File: src/rtl/rs232_ctrl_pkg.sv
// Shared widths, state encodings and helpers for the RS232 sequencer/arbiter.
package rs232_ctrl_pkg;

   localparam int unsigned DATA_W = 8;
   localparam int unsigned ADDR_W = 3;

   typedef enum logic {
      T_ARB,
      T_XFER
   } tx_state_t;

   typedef enum logic [1:0] {
      R_IDLE,
      R_WAIT,
      R_HOLD
   } rx_state_t;

   // Width of an index into n requesters; never less than one bit.
   function automatic int unsigned idx_w(input int unsigned n);
      return (n > 1) ? $clog2(n) : 1;
   endfunction

endpackage

File: src/rtl/rr_arbiter.sv
// Round-robin arbiter: picks the first asserted request at or after ptr, wrapping.
module rr_arbiter
   import rs232_ctrl_pkg::*;
#(
   parameter int unsigned NREQ  = 2,
   parameter int unsigned IDX_W = idx_w(NREQ)
) (
   input  logic [NREQ-1:0]  req,
   input  logic [IDX_W-1:0] ptr,
   output logic [NREQ-1:0]  grant,
   output logic [IDX_W-1:0] idx,
   output logic             any
);

   logic [IDX_W-1:0] cand;

   // Scan requesters starting at the round-robin pointer, first hit wins.
   always_comb begin
      grant = '0;
      idx   = '0;
      any   = 1'b0;
      cand  = '0;
      for (int unsigned i = 0; i < NREQ; i++) begin
         cand = IDX_W'((32'(ptr) + i) % NREQ);
         if (!any && req[cand]) begin
            any         = 1'b1;
            grant[cand] = 1'b1;
            idx         = cand;
         end
      end
   end

endmodule

File: src/rtl/rs232_ctrl.sv
// Sequencer in front of one UART: packet-locked round-robin TX sharing and an RX buffer
// drain that walks the read address toward the UART's write pointer.
module rs232_ctrl
   import rs232_ctrl_pkg::*;
#(
   parameter int unsigned NREQ      = 2,   // 1..8
   parameter int unsigned RX_RD_LAT = 1,   // 0..3
   parameter int unsigned IDLE_TMO  = 255  // must be >= 1
) (
   input  logic                   iClk,
   input  logic                   iRst,
   input  logic [NREQ-1:0]        iReqValid,
   input  logic [DATA_W*NREQ-1:0] iReqData,
   input  logic [NREQ-1:0]        iReqLast,
   output logic [NREQ-1:0]        oReqReady,
   output logic [NREQ-1:0]        oGrant,
   output logic                   oTmo,
   output logic [DATA_W-1:0]      oTxData,
   output logic                   oTxWrite,
   input  logic                   iTxFull,
   output logic [ADDR_W-1:0]      oRxReadAddr,
   input  logic [ADDR_W-1:0]      iRxWrAddr,
   input  logic [DATA_W-1:0]      iRxData,
   output logic                   oRxValid,
   output logic [DATA_W-1:0]      oRxByte,
   input  logic                   iRxReady
);

   localparam int unsigned IDX_W = idx_w(NREQ);
   localparam int unsigned TMO_W = $clog2(IDLE_TMO + 1);
   localparam int unsigned LAT_W = 2;

   // ---------------------------------------------------------------- TX path
   tx_state_t        tx_state_q, tx_state_d;
   logic [NREQ-1:0]  grant_q, grant_d;
   logic [IDX_W-1:0] gidx_q, gidx_d;
   logic [IDX_W-1:0] rr_ptr_q, rr_ptr_d;
   logic [TMO_W-1:0] idle_cnt_q, idle_cnt_d;
   logic             tmo_q, tmo_d;

   logic [NREQ-1:0]   arb_grant;
   logic [IDX_W-1:0]  arb_idx;
   logic              arb_any;
   logic              cur_valid;
   logic              cur_last;
   logic [DATA_W-1:0] cur_data;
   logic [IDX_W-1:0]  gidx_next;

   rr_arbiter #(
      .NREQ  (NREQ),
      .IDX_W (IDX_W)
   ) u_rr_arbiter (
      .req   (iReqValid),
      .ptr   (rr_ptr_q),
      .grant (arb_grant),
      .idx   (arb_idx),
      .any   (arb_any)
   );

   assign cur_valid = iReqValid[gidx_q];
   assign cur_last  = iReqLast[gidx_q];
   assign cur_data  = iReqData[gidx_q*DATA_W +: DATA_W];
   assign gidx_next = (gidx_q == IDX_W'(NREQ - 1)) ? '0 : gidx_q + 1'b1;

   // TX next-state and the zero-latency write port towards the UART.
   always_comb begin
      tx_state_d = tx_state_q;
      grant_d    = grant_q;
      gidx_d     = gidx_q;
      rr_ptr_d   = rr_ptr_q;
      idle_cnt_d = idle_cnt_q;
      tmo_d      = 1'b0;
      oReqReady  = '0;
      oTxWrite   = 1'b0;
      oTxData    = '0;

      case (tx_state_q)
         T_ARB: begin
            if (arb_any) begin
               tx_state_d = T_XFER;
               grant_d    = arb_grant;
               gidx_d     = arb_idx;
               idle_cnt_d = '0;
            end
         end
         T_XFER: begin
            oReqReady = grant_q & {NREQ{!iTxFull}};
            oTxData   = cur_data;
            oTxWrite  = cur_valid & !iTxFull;
            if (cur_valid && !iTxFull) begin
               idle_cnt_d = '0;
               if (cur_last) begin
                  tx_state_d = T_ARB;
                  grant_d    = '0;
                  rr_ptr_d   = gidx_next;
               end
            end else if (!cur_valid && !iTxFull) begin
               // A full UART is a stall, not owner idleness, so only count here.
               if (idle_cnt_q == TMO_W'(IDLE_TMO - 1)) begin
                  tx_state_d = T_ARB;
                  grant_d    = '0;
                  rr_ptr_d   = gidx_next;
                  tmo_d      = 1'b1;
               end else begin
                  idle_cnt_d = idle_cnt_q + 1'b1;
               end
            end
         end
         default: begin
            tx_state_d = T_ARB;
            grant_d    = '0;
         end
      endcase

      // Reset asserted mid-packet must not let a byte slip into the UART.
      if (!iRst) begin
         oReqReady = '0;
         oTxWrite  = 1'b0;
         oTxData   = '0;
      end
   end

   // TX state registers with synchronous active-low reset.
   always_ff @(posedge iClk) begin
      if (!iRst) begin
         tx_state_q <= T_ARB;
         grant_q    <= '0;
         gidx_q     <= '0;
         rr_ptr_q   <= '0;
         idle_cnt_q <= '0;
         tmo_q      <= 1'b0;
      end else begin
         tx_state_q <= tx_state_d;
         grant_q    <= grant_d;
         gidx_q     <= gidx_d;
         rr_ptr_q   <= rr_ptr_d;
         idle_cnt_q <= idle_cnt_d;
         tmo_q      <= tmo_d;
      end
   end

   assign oGrant = grant_q;
   assign oTmo   = tmo_q;

   // ---------------------------------------------------------------- RX path
   rx_state_t         rx_state_q, rx_state_d;
   logic [ADDR_W-1:0] rd_ptr_q, rd_ptr_d;
   logic [LAT_W-1:0]  lat_cnt_q, lat_cnt_d;
   logic [DATA_W-1:0] rx_byte_q, rx_byte_d;
   logic              rx_valid_q, rx_valid_d;
   logic              pending;

   // Equal pointers read as empty, so a completely full buffer is invisible here.
   assign pending = (iRxWrAddr != rd_ptr_q);

   // RX next-state: wait out the read latency, capture, hold until accepted.
   always_comb begin
      rx_state_d = rx_state_q;
      rd_ptr_d   = rd_ptr_q;
      lat_cnt_d  = lat_cnt_q;
      rx_byte_d  = rx_byte_q;
      rx_valid_d = rx_valid_q;

      case (rx_state_q)
         R_IDLE: begin
            if (pending) begin
               // The read address has already sat on rd_ptr for this cycle.
               if (RX_RD_LAT == 0) begin
                  rx_byte_d  = iRxData;
                  rx_valid_d = 1'b1;
                  rx_state_d = R_HOLD;
               end else begin
                  lat_cnt_d  = LAT_W'(1);
                  rx_state_d = R_WAIT;
               end
            end
         end
         R_WAIT: begin
            if (lat_cnt_q == LAT_W'(RX_RD_LAT)) begin
               rx_byte_d  = iRxData;
               rx_valid_d = 1'b1;
               rx_state_d = R_HOLD;
            end else begin
               lat_cnt_d = lat_cnt_q + 1'b1;
            end
         end
         R_HOLD: begin
            if (iRxReady) begin
               rx_valid_d = 1'b0;
               rd_ptr_d   = rd_ptr_q + 1'b1;
               rx_state_d = R_IDLE;
            end
         end
         default: begin
            rx_state_d = R_IDLE;
            rx_valid_d = 1'b0;
         end
      endcase
   end

   // RX state registers with synchronous active-low reset.
   always_ff @(posedge iClk) begin
      if (!iRst) begin
         rx_state_q <= R_IDLE;
         rd_ptr_q   <= '0;
         lat_cnt_q  <= '0;
         rx_byte_q  <= '0;
         rx_valid_q <= 1'b0;
      end else begin
         rx_state_q <= rx_state_d;
         rd_ptr_q   <= rd_ptr_d;
         lat_cnt_q  <= lat_cnt_d;
         rx_byte_q  <= rx_byte_d;
         rx_valid_q <= rx_valid_d;
      end
   end

   assign oRxReadAddr = rd_ptr_q;
   assign oRxValid    = rx_valid_q;
   assign oRxByte     = rx_byte_q;

endmodule
File: config.mk
export PLATFORM = asap7
export DESIGN_NAME = rs232_ctrl
export DESIGN_NICKNAME = d
export VERILOG_FILES = /design/src/rtl/rs232_ctrl_pkg.sv /design/src/rtl/rr_arbiter.sv /design/src/rtl/rs232_ctrl.sv
export SDC_FILE = /design/constraint.sdc
export NUM_CORES = 1
export LEC_CHECK = 0
export BUFFER_PORTS_ARGS = -buffer_cell BUFx2_ASAP7_75t_R
export CAP_MARGIN = 20
export CELL_PAD_IN_SITES_DETAIL_PLACEMENT = 0
export CELL_PAD_IN_SITES_GLOBAL_PLACEMENT = 2
export CORE_ASPECT_RATIO = 0.8
export CORE_MARGIN = 0.75
export CORE_UTILIZATION = 32
export CORNER = BC
export DETAILED_ROUTE_END_ITERATION = 10
export PLACE_DENSITY = 0.91
export SYNTH_ARGS = -nofsm -noshare
export SYNTH_HDL_FRONTEND = slang
export SYNTH_SLANG_ARGS = --single-unit
File: constraint.sdc
# times in ps, capacitances in fF
create_clock -name iClk -period 220 [get_ports iClk]
set_input_delay 44 -clock iClk [delete_from_list [all_inputs] [get_ports iClk]]
set_output_delay 44 -clock iClk [all_outputs]
set_load 2 [all_outputs]
### Word-level counts from Yosys, hierarchy flattened

Index checks and enable logic that the tools add are counted.

* logic and storage cells: 122
* bits of input ports: 35
* bits in registers: 30
* output and inout bits: 26

* reductions and logical operators: 22
* bitwise logic cells: 7
* $lt $le $gt $ge: 5
* shifts and indexed selects: 1
* muxes and demuxes: 56
* $add $sub $neg: 5
* equal/unequal tests: 15

Operator list (count)
* two-way mux 8 bit: 6
* two-way mux 1 bit: 29
* two-way mux 2 bit: 13
* one-hot mux 8 bit (2 select lines): 1
* indexed part select 16 x 5 -> 8 bit: 1
* != test 2 bit (second input constant): 6
* AND reduction 3 bit: 4
* adder 8 x 1 -> 8 bit (second input constant): 1
* == test 8 bit (second input constant): 1
* one-hot mux 2 bit (2 select lines): 2
* AND reduction 4 bit: 2
* < comparator 1 x 2 -> 1 bit (second input constant): 3
* != test 3 x 1 -> 1 bit (second input constant): 2
* != test 3 bit (second input constant): 2
* one-hot mux 2 bit (3 select lines): 1
* AND reduction 2 bit: 3
* nonzero test 2 bit: 3
* logical AND 1 bit: 5
* == test 2 x 1 -> 1 bit (second input constant): 2
* inverter 1 bit: 4
* OR reduction 4 bit: 1
* adder 3 x 1 -> 3 bit (second input constant): 1
* logical NOT 1 bit: 3
* != test 3 bit: 1
* 11 further kinds: 14

### Logic depth before layout (Yosys ltp)

Gate-level depths: netlist of the first run.

* depth in word-level cells: 9
* mapped depth: 7
* gate-level depth less buffers: 5

### Hierarchy

A second synthesis of the first run with hierarchy kept.

* cells, all modules: 210
* area total of the unflattened synthesis: 24.611 um2

By module, submodules not included
* rs232_ctrl: instances 1, area an instance 24.144 um2, seq. area each 8.748 um2, cells each 205
* rr_arbiter: instances 1, area an instance 0.467 um2, seq. area each 0.000 um2, cells each 5

### Worst setup path before layout of the first run

OpenSTA, ideal clock, no wires.

* kind: flip-flop to flip-flop
* start point: reg idle_cnt_q[1]
* end point: reg idle_cnt_q[5]
* path buffers: 1
* data arrival time: 173.7 ps
* clock period less this slack: 182.9 ps
* path slack: 37.1 ps
* stages on the path, launching flop included: 7
* cells stage by stage: DFFHQNx1 OR4x1 OR2x2 OR4x1 BUFx3 AND3x1 AO32x1

* cells in the longest elaborated chain, start to end: 5

RTL lines
* from (decl): line rs232_ctrl.sv:38 `logic [TMO_W-1:0] idle_cnt_q, idle_cnt_d;`
* from (signal assigned): line rs232_ctrl.sv:137 `idle_cnt_q <= idle_cnt_d;`
* adder 8 x 1 -> 8 bit: line rs232_ctrl.sv:105 `idle_cnt_d = idle_cnt_q + 1'b1;`
* two-way mux 8 bit: line rs232_ctrl.sv:99 `if (idle_cnt_q == TMO_W'(IDLE_TMO - 1)) begin`
* two-way mux 8 bit: line rs232_ctrl.sv:97 `end else if (!cur_valid && !iTxFull) begin`
* two-way mux 8 bit: line rs232_ctrl.sv:90 `if (cur_valid && !iTxFull) begin`
* one-hot mux 8 bit (2 select lines): line rs232_ctrl.sv:77 `case (tx_state_q)`

Several ways; a longest one is shown, not always the timed one. The select of a mux whose other input is x is not followed.
A chain may end at the register's enable or synchronous reset.

### Final worst setup path of the first run

* start point: reg gidx_q
* end point: out oTxData[5]

* cells in the longest elaborated chain, start to end: 3

RTL lines
* from (decl): line rs232_ctrl.sv:36 `logic [IDX_W-1:0] gidx_q, gidx_d;`
* from (signal assigned): line rs232_ctrl.sv:135 `gidx_q <= gidx_d;`
* indexed part select 16 x 5 -> 8 bit: line rs232_ctrl.sv:62 `assign cur_data = iReqData[gidx_q*DATA_W +: DATA_W];`
* two-way mux 8 bit: line rs232_ctrl.sv:77
* two-way mux 8 bit: line rs232_ctrl.sv:116 `if (!iRst) begin`
* to (decl): line rs232_ctrl.sv:18 `output logic [DATA_W-1:0] oTxData,`

No other way between the ends.

==> flow_summary.ini, run 1 <==
[yosys]
yosysSeqAreaShare_pct = 33.4
synth_comb_area_leader = simple AND/OR/NAND/NOR gates
netlist.area_leader.share_pct = 33.4
syn_inst = 218
synth.most_common_cell = INVx1
avgSynthCellArea_um2 = 0.120
yosys.area_share.simple_pct = 28.9
synth_compound_area_share_pct = 25.3
synth_commonest_cells = INVx1, DFFHQNx1, AND2x2
ys_ff_latch = 30
synthAdderAreaFrac_pct = 0
yosysWarnings = 1
synthArstFlopShare_pct = 0
netlist_area_um2 = 26.2
yosys.area.top_type = DFFHQNx1
synthTopCellsByArea = DFFHQNx1, AND2x2, INVx1, OA211x2, AO31x2
synth_xor_area_share_pct = 2.45
ys_types = 30
synth_nets = 253
synth-main-ff-cell = DFFHQNx1

[routing]
antenna_left = 0
dr_total_vias = 2074
drtPass1Iterations = 4
drc = 0
routed_wl_um = 503
viasPerCell = 6.10
wl_per_cell_um = 1.48
first_iter_violations = 69

[pwr]
leakagePower_nw = 20.1
ir_worst_vdd_mv = 3.91
power.density_nw_per_um2 = 15500

[sta]
period_minus_slack_ps = 210
slew_viol_final = 0
hold_viol = 0
min_period_over_period_pct = 95.6
worst_pin_slew_ps = 52.9
hold_slack_ps = 25.4
setup_viol = 0
fin_ws_ps = 9.69
rsz0062_at_grt = no
clock.fmax_mhz = 4750
worst_clock_skew_ps = 2.48
maxSlewHeadroom_pct = 83.5
tns_ps = 0

[place]
port_buffers = 60
dp_slack_ps = 25.1
place_congestion = 0.548
hpwlAfterDp_um = 395

[setup_path]
rr_startpoint = idle_cnt_q[1]
arrival_ps = 166
cp.required_ps = 176
crit_path_max_fanout = 9
critPathKind = register to output pin
reg2reg_setup_slack_ps = 29
ff2ff_path_depth = 5
rr_endpoint = idle_cnt_q[4]
start_kind = register
endpoint_kind = output pin

[clock_network]
cts_buffers = 5
path_clk_slew_ps = 22
clock_latency_ps = 36
ctsHoldBuffers = 0
cts_sinks = 30
htreeDepth = 2
cts_root_buf = BUFx2
cts_buffer_depth = 2
tritoncts = done

[final_layout]
nets = 316
final_util_pct = 41.3
diodes = 0
multi_input_area_um2 = 14.8
area_growth_pct = 24.8
drive_gt1_share_pct = 48.2
fillers = 443
seqCellArea_um2 = 8.76

[min_path]
hp-class = input port to register
hold_depth = 2
hold_start = iRxData[5]
hold_end = oRxByte[5]

[floorplan]
row_count = 29
io_pins = 61
fp.dieW_um = 11.6
initial_utilization_pct = 33.1
core_um2 = 79.1
dieArea_um2 = 111
die_h_um = 9.59

[status]
status = completed

[global_routing]
grt_pass1_wl_um = 836
grt_util_all_layers_pct = 5.79
grt-ovfl-total = 0
grt_max_degree = 28
grt_pass1_vias = 1952

[flow_run]
max_cap_violations = 0
-- kinds of logic after synthesis --
family | count (synthesis)
simple gates | 83
buf+inv | 47
compound gates | 54
flops | 30
xor+xnor | 4
-- where the power goes --
part | leakage [nW] | switching, mW | internal [mW]
Clock | 0.576 | 0.0731 | 0.0777
Sequential | 4.93 | 0.0111 | 0.221
Combinational | 14.6 | 0.0587 | 0.0643
Total | 20.1 | 0.143 | 0.363
-- timing repair --
item	CTS	global route
endpoints found under the setup margin	8	8
setup buffers	0	1
resized for setup	1	0
-- cells in the final DEF (no fill, tap or decap) --
cell	instances
AND2x2	24
AND3x1	10
AND4x1	2
AND5x1	2
AO21x1	13
AO22x1	1
AO31x2	5
AO32x1	3
AOI211x1	4
AOI21x1	6
BUFx12	1
BUFx2	66
BUFx3	6
BUFx4f	1
DFFHQNx1	29
DFFHQNx2	1
INVx1	36
INVx6	1
NAND2x1	13
NOR2x1	6
OA211x2	12
OA21x2	8
OAI21x1	2
OR2x2	4
OR3x1	11
OR3x2	1
OR3x4	1
OR4x1	7
OR4x2	1
OR5x1	1
XNOR2x2	4
-- critical path, cell delays in order (launching register included) --
cell and delay (ps):
DFFHQNx2 48, BUFx3 21, AND2x2 17, AO21x1 15
AND2x2 13, BUFx2 15
-- metal layers --
layer	vias to the layer above	global-route usage [%]	routed length, um	share of wire [%]
M3	124	9.76	210	42
M4	39	2.19	38	7.6
M2	1045	14.4	229	46
M1	866	-	-	-
M6	0	0	0	0
M7	-	0	0	0
M5	0	2.10	26	5.2
-- final cells by class --
type	count	share of cell area, %
multi-input combinational	141	45.4
tap	58	5.18
clock buffer	8	2.41
sequential	30	26.8
inverter	37	5.18
timing repair buffer	66	15.0
-- metrics by stage --
step	std cells	cell area, um^2	total power [mW]
floorplan	218	26.2	0.332
global placement	331	31.8	0.363
detailed placement	331	31.8	0.364
CTS	339	32.6	0.509
global route	340	32.7	0.525
finish	340	32.7	0.506
-- how the worst max path moves through the flow --
stage | slack [ps] | from | to
final | 10 | gidx_q | oTxData[5]
after global routing | 1 | gidx_q | oTxData[5]
after CTS | 3 | gidx_q | oTxData[5]
after detailed placement | 25 | iReqValid[0] | idle_cnt_q[3]
after global placement | 26 | iReqValid[0] | idle_cnt_q[3]
after floorplan | 37 | idle_cnt_q[1] | idle_cnt_q[5]
-- state kept, by name, summed over array words and instances (netlist names) --
register,flops
oRxReadAddr,3
oRxValid,1
tx_state_q,1
oRxByte,8
oTmo,1
oGrant,2
rr_ptr_q,1
rx_state_q,2
idle_cnt_q,8
gidx_q,1
lat_cnt_q,2
(Power assumes the default switching activity.)
==> run 2: changes to the inputs <==
==> constraint.sdc (replaced) <==
# times in ps, capacitances in fF
create_clock -name iClk -period 210 [get_ports iClk]
set_input_delay 42 -clock iClk [delete_from_list [all_inputs] [get_ports iClk]]
set_output_delay 42 -clock iClk [all_outputs]
set_load 2 [all_outputs]
==> flow_summary.ini, run 2 (same netlist as run 1, synthesis figures left out) <==
[pwr]
leakagePower_nw = 21.1
power.density_nw_per_um2 = 16500
ir_worst_vdd_mv = 4.14

[status]
status = completed

[final_layout]
nets = 319
fillers = 417
most-common-layout-cells = BUFx2, INVx1, DFFHQNx1
final_util_pct = 42.0
finalNonFillerCells = 342
area_growth_pct = 26.9
fin_area_um2 = 33.2
diodes = 0
final_common_cell = BUFx2
drive_gt1_share_pct = 49.3

[setup_path]
cp.required_ps = 168
crit_path_max_fanout = 9
critPathKind = register to output pin
crit_slowest_cell = DFFHQNx2
critical-path-max-stage-delay_ps = 51
rr_startpoint = idle_cnt_q[3]
arrival_ps = 163
start_kind = register
crit_top_cell = AND2x2
endpoint_kind = output pin
crit_chain = BUFx6f > AND2x2 > AO21x1 > AND2x2 > BUFx3
crit_path_start = gidx_q

[flow_run]
max_cap_violations = 0

[floorplan]
row_count = 29
initial_utilization_pct = 33.1
fp.dieW_um = 11.6
dieArea_um2 = 111
io_pins = 61
core_um2 = 79.1
die_h_um = 9.59

[place]
place_inst = 334
placed_cell_area_um2 = 32.0
hpwlAfterDp_um = 404
place_congestion = 0.550
port_buffers = 60

[global_routing]
grt_pass1_vias = 2023
grt_util_all_layers_pct = 5.93
grt-ovfl-total = 0
grt_max_degree = 28
grt_pass1_wl_um = 851

[sta]
hold_viol = 0
period_minus_slack_ps = 205
rsz0062_at_grt = yes
slew_viol_final = 0
worst_pin_slew_ps = 52.7
clock.fmax_mhz = 4870
maxSlewHeadroom_pct = 83.5
min_period_over_period_pct = 97.8
worst_clock_skew_ps = 3.16
setup_viol = 0
tns_ps = 0

[min_path]
hp-class = input port to register
hold_start = iRxData[5]

[routing]
viasPerCell = 6.05
dr_total_vias = 2068
routed_wl_um = 520
dr_wl_m4_um = 51
wl_per_cell_um = 1.52
drtPass1Iterations = 3
antenna_left = 0
wl_m2_um = 215
wl_m3_um = 223
drc = 0
first_iter_violations = 49

[clock_network]
cts_buffer_depth = 2
cts_root_buf = BUFx2
tritoncts = done
cts_sinks = 30
cts_buffers = 5
clock_latency_ps = 37
htreeDepth = 2
path_clk_slew_ps = 22
==> run 2: worst paths after layout <==
path | end | slack [ps] | cells after the start
worst max-delay path | oTxData[5] | 5 | 5
worst min-delay path | oRxByte[5] | 23 | 2
worst max register to register | idle_cnt_q[1] | 21 | 6
worst min register to register | rr_ptr_q | 46 | 1
==> run 2: metrics by stage <==
step	total power, mW	setup slack [ps]	hold slack [ps]
floorplan	0.348	27.1	42.9
global placement	0.382	17.4	44.6
detailed placement	0.382	16.1	45.6
CTS	0.550	1.38	21.8
global route	0.566	-2.37	20.8
finish	0.548	4.65	22.9
==> run 2: per-layer routing <==
| metal | vias up | share of wire [%] | GRT usage, % |
|---|---|---|---|
| M7 | - | 0 | 0 |
| M6 | 0 | 0 | 0 |
| M5 | 0 | 5.8 | 2.49 |
| M4 | 37 | 9.8 | 2.48 |
| M3 | 124 | 43 | 10.7 |
| M2 | 1036 | 41 | 13.5 |
| M1 | 871 | - | - |
==> run 2: power by group <==
group	leakage [nW]	internal [mW]	switching (mW)	total, mW
clock network	0.674	0.0960	0.0757	0.172
logic	15.5	0.0700	0.0621	0.132
registers	4.97	0.232	0.0118	0.244
==> run 2: final cells by class <==
type	count	area (um^2)	share of cell area, %
multi-input combinational	141	14.8	44.6
tap	58	1.69	5.09
timing repair buffer	69	5.39	16.2
sequential	30	8.78	26.4
inverter	37	1.71	5.13
clock buffer	7	0.831	2.50
==> run 2: repair_timing <==
item | CTS | global route
hold endpoints to repair | 0 | 0
hold buffers | 0 | 0
setup buffers | 1 | 0
resized for setup | 1 | 13
setup endpoints to repair | 8 | 8
==> run 2: worst max-delay path, delay by kind of cell, from the launching register on <==
family	cells	cell delay (ps)
buffers and inverters	2	32
DFF	1	51
and+or+nand+nor	2	29
AOI/OAI and AO/OA	1	15
==> run 3: changes to the inputs <==
--- a/config.mk
+++ b/config.mk
@@ -15,6 +15,7 @@
 export CORNER = BC
 export DETAILED_ROUTE_END_ITERATION = 10
 export PLACE_DENSITY = 0.91
+export RECOVER_POWER = 100
 export SYNTH_ARGS = -nofsm -noshare
 export SYNTH_HDL_FRONTEND = slang
 export SYNTH_SLANG_ARGS = --single-unit
==> flow_summary.ini, run 3 (same netlist as run 1, synthesis figures left out) <==
[pwr]
p_int_uw = 398
leakagePower_nw = 21.0
power.density_nw_per_um2 = 16500
ir_worst_vdd_mv = 4.14
power_frac_clock_pct = 31.4
p_seq_share_pct = 44.5
pwr-share-comb_pct = 24.1
p_sw_share_pct = 27.3
power.total_uw = 548
switchingPower_uw = 150

[floorplan]
initial_utilization_pct = 33.1
die_h_um = 9.59
dieArea_um2 = 111
core_um2 = 79.1
fp.dieW_um = 11.6
row_count = 29
io_pins = 61

[min_path]
hold_start = iRxData[5]
hp-class = input port to register
hold_end = oRxByte[5]
hold_depth = 2

[sta]
period_minus_slack_ps = 205
worst_pin_slew_ps = 60.5
slew_viol_final = 0
hold_viol = 0
fin_ws_ps = 4.59
rsz0062_at_grt = yes
min_period_over_period_pct = 97.8
tns_ps = 0
worst_clock_skew_ps = 3.16
setup_viol = 0
clock.fmax_mhz = 4870
maxSlewHeadroom_pct = 81.1

[status]
status = completed

[setup_path]
rr_startpoint = idle_cnt_q[3]
crit_chain = BUFx6f > AND2x2 > AO21x1 > AND2x2 > BUFx3
cp.required_ps = 168
critPathKind = register to output pin
rr_endpoint = idle_cnt_q[1]
ff2ff_path_depth = 6
crit_family = flip-flops
critical-path-max-stage-delay_ps = 51
crit_buf_inv = 2
reg2reg_setup_slack_ps = 20
crit_slowest_cell = DFFHQNx2
start_kind = register
crit_top_cell = AND2x2
endpoint_kind = output pin
crit_path_max_fanout = 9
arrival_ps = 163

[clock_network]
tritoncts = done
cts_root_buf = BUFx2
cts_buffer_depth = 2
cts_sinks = 30
htreeDepth = 2
path_clk_slew_ps = 22
clock_latency_ps = 37
cts_buffers = 5

[final_layout]
diodes = 0
area_growth_pct = 26.8
drive_gt1_share_pct = 49.3
most-common-layout-cells = BUFx2, INVx1, DFFHQNx1
final_common_cell = BUFx2
finalNonFillerCells = 342
nets = 319

[global_routing]
grt_util_all_layers_pct = 5.93
grt-ovfl-total = 0
grt_pass1_vias = 2023
grt_max_degree = 28
grt_pass1_wl_um = 851

[routing]
routed_wl_um = 521
wl_per_cell_um = 1.52
drtPass1Iterations = 4
dr_wl_m4_um = 53
wl_m2_um = 214
viasPerCell = 6.09
top_layer = M5
antenna_left = 0
drc = 0
wl_m3_um = 224
first_iter_violations = 52
dr_total_vias = 2082

[place]
dp_slack_ps = 16.1
place_congestion = 0.550
port_buffers = 60
place_inst = 334
hpwlAfterDp_um = 404

[flow_run]
max_cap_violations = 0
==> run 3: timing repair <==
action	in CTS	in global routing
setup buffers	1	0
endpoints found under the hold margin	0	0
hold buffers	0	0
setup endpoints to repair	8	8
resized for setup	1	13
==> run 3: cell type report <==
| class | instances | area [um^2] |
|---|---|---|
| Fill cell | 418 | 45.9 |
| Sequential cell | 30 | 8.78 |
| Timing Repair Buffer | 69 | 5.37 |
| Tap cell | 58 | 1.69 |
| Inverter | 37 | 1.71 |
| Clock buffer | 7 | 0.831 |
| Multi-Input combinational cell | 141 | 14.8 |
==> run 3: power groups by stage <==
stage	registers, mW	clock network, mW	logic, mW
2_1_floorplan	0.250	0	0.0978
3_3_place_gp	0.252	0	0.130
3_5_place_dp	0.252	0	0.130
4_1_cts	0.243	0.175	0.131
5_1_grt	0.245	0.181	0.140
6_report	0.244	0.172	0.132
==> run 3: layer usage <==
layer | track usage [%] | up-vias
M7 | 0 | -
M6 | 0 | 0
M5 | 2.49 | 0
M4 | 2.48 | 39
M3 | 10.7 | 131
M2 | 13.5 | 1041
M1 | - | 871
==> run 3: worst max-delay path by stage <==
stage | from | endpoint | slack, ps | depth (start not counted)
global placement | iReqValid[0] | idle_cnt_q[3] | 17 | 6
CTS | gidx_q | oTxData[5] | 1 | 5
global route | gidx_q | oTxData[5] | -2 | 5
finish | gidx_q | oTxData[5] | 5 | 5
detailed placement | iReqValid[0] | idle_cnt_q[3] | 16 | 6
floorplan | idle_cnt_q[1] | idle_cnt_q[5] | 27 | 6
==> run 3: worst register-to-register path: cells and delay by family (launching register included) <==
family / cells / stage delay, ps
AOI/OAI and AO/OA: 1 / 15
DFF: 1 / 47
and+or+nand+nor: 4 / 105
buffers and inverters: 1 / 23
==> run 3: metrics by stage <==
step	utilization [%]	instance area [um^2]	hold WS, ps
2_1_floorplan	-	26.2	42.9
3_3_place_gp	40.5	32.0	44.6
3_5_place_dp	40.5	32.0	45.6
4_1_cts	41.7	33.0	21.8
5_1_grt	42.0	33.2	20.8
6_report	42.0	33.2	22.9
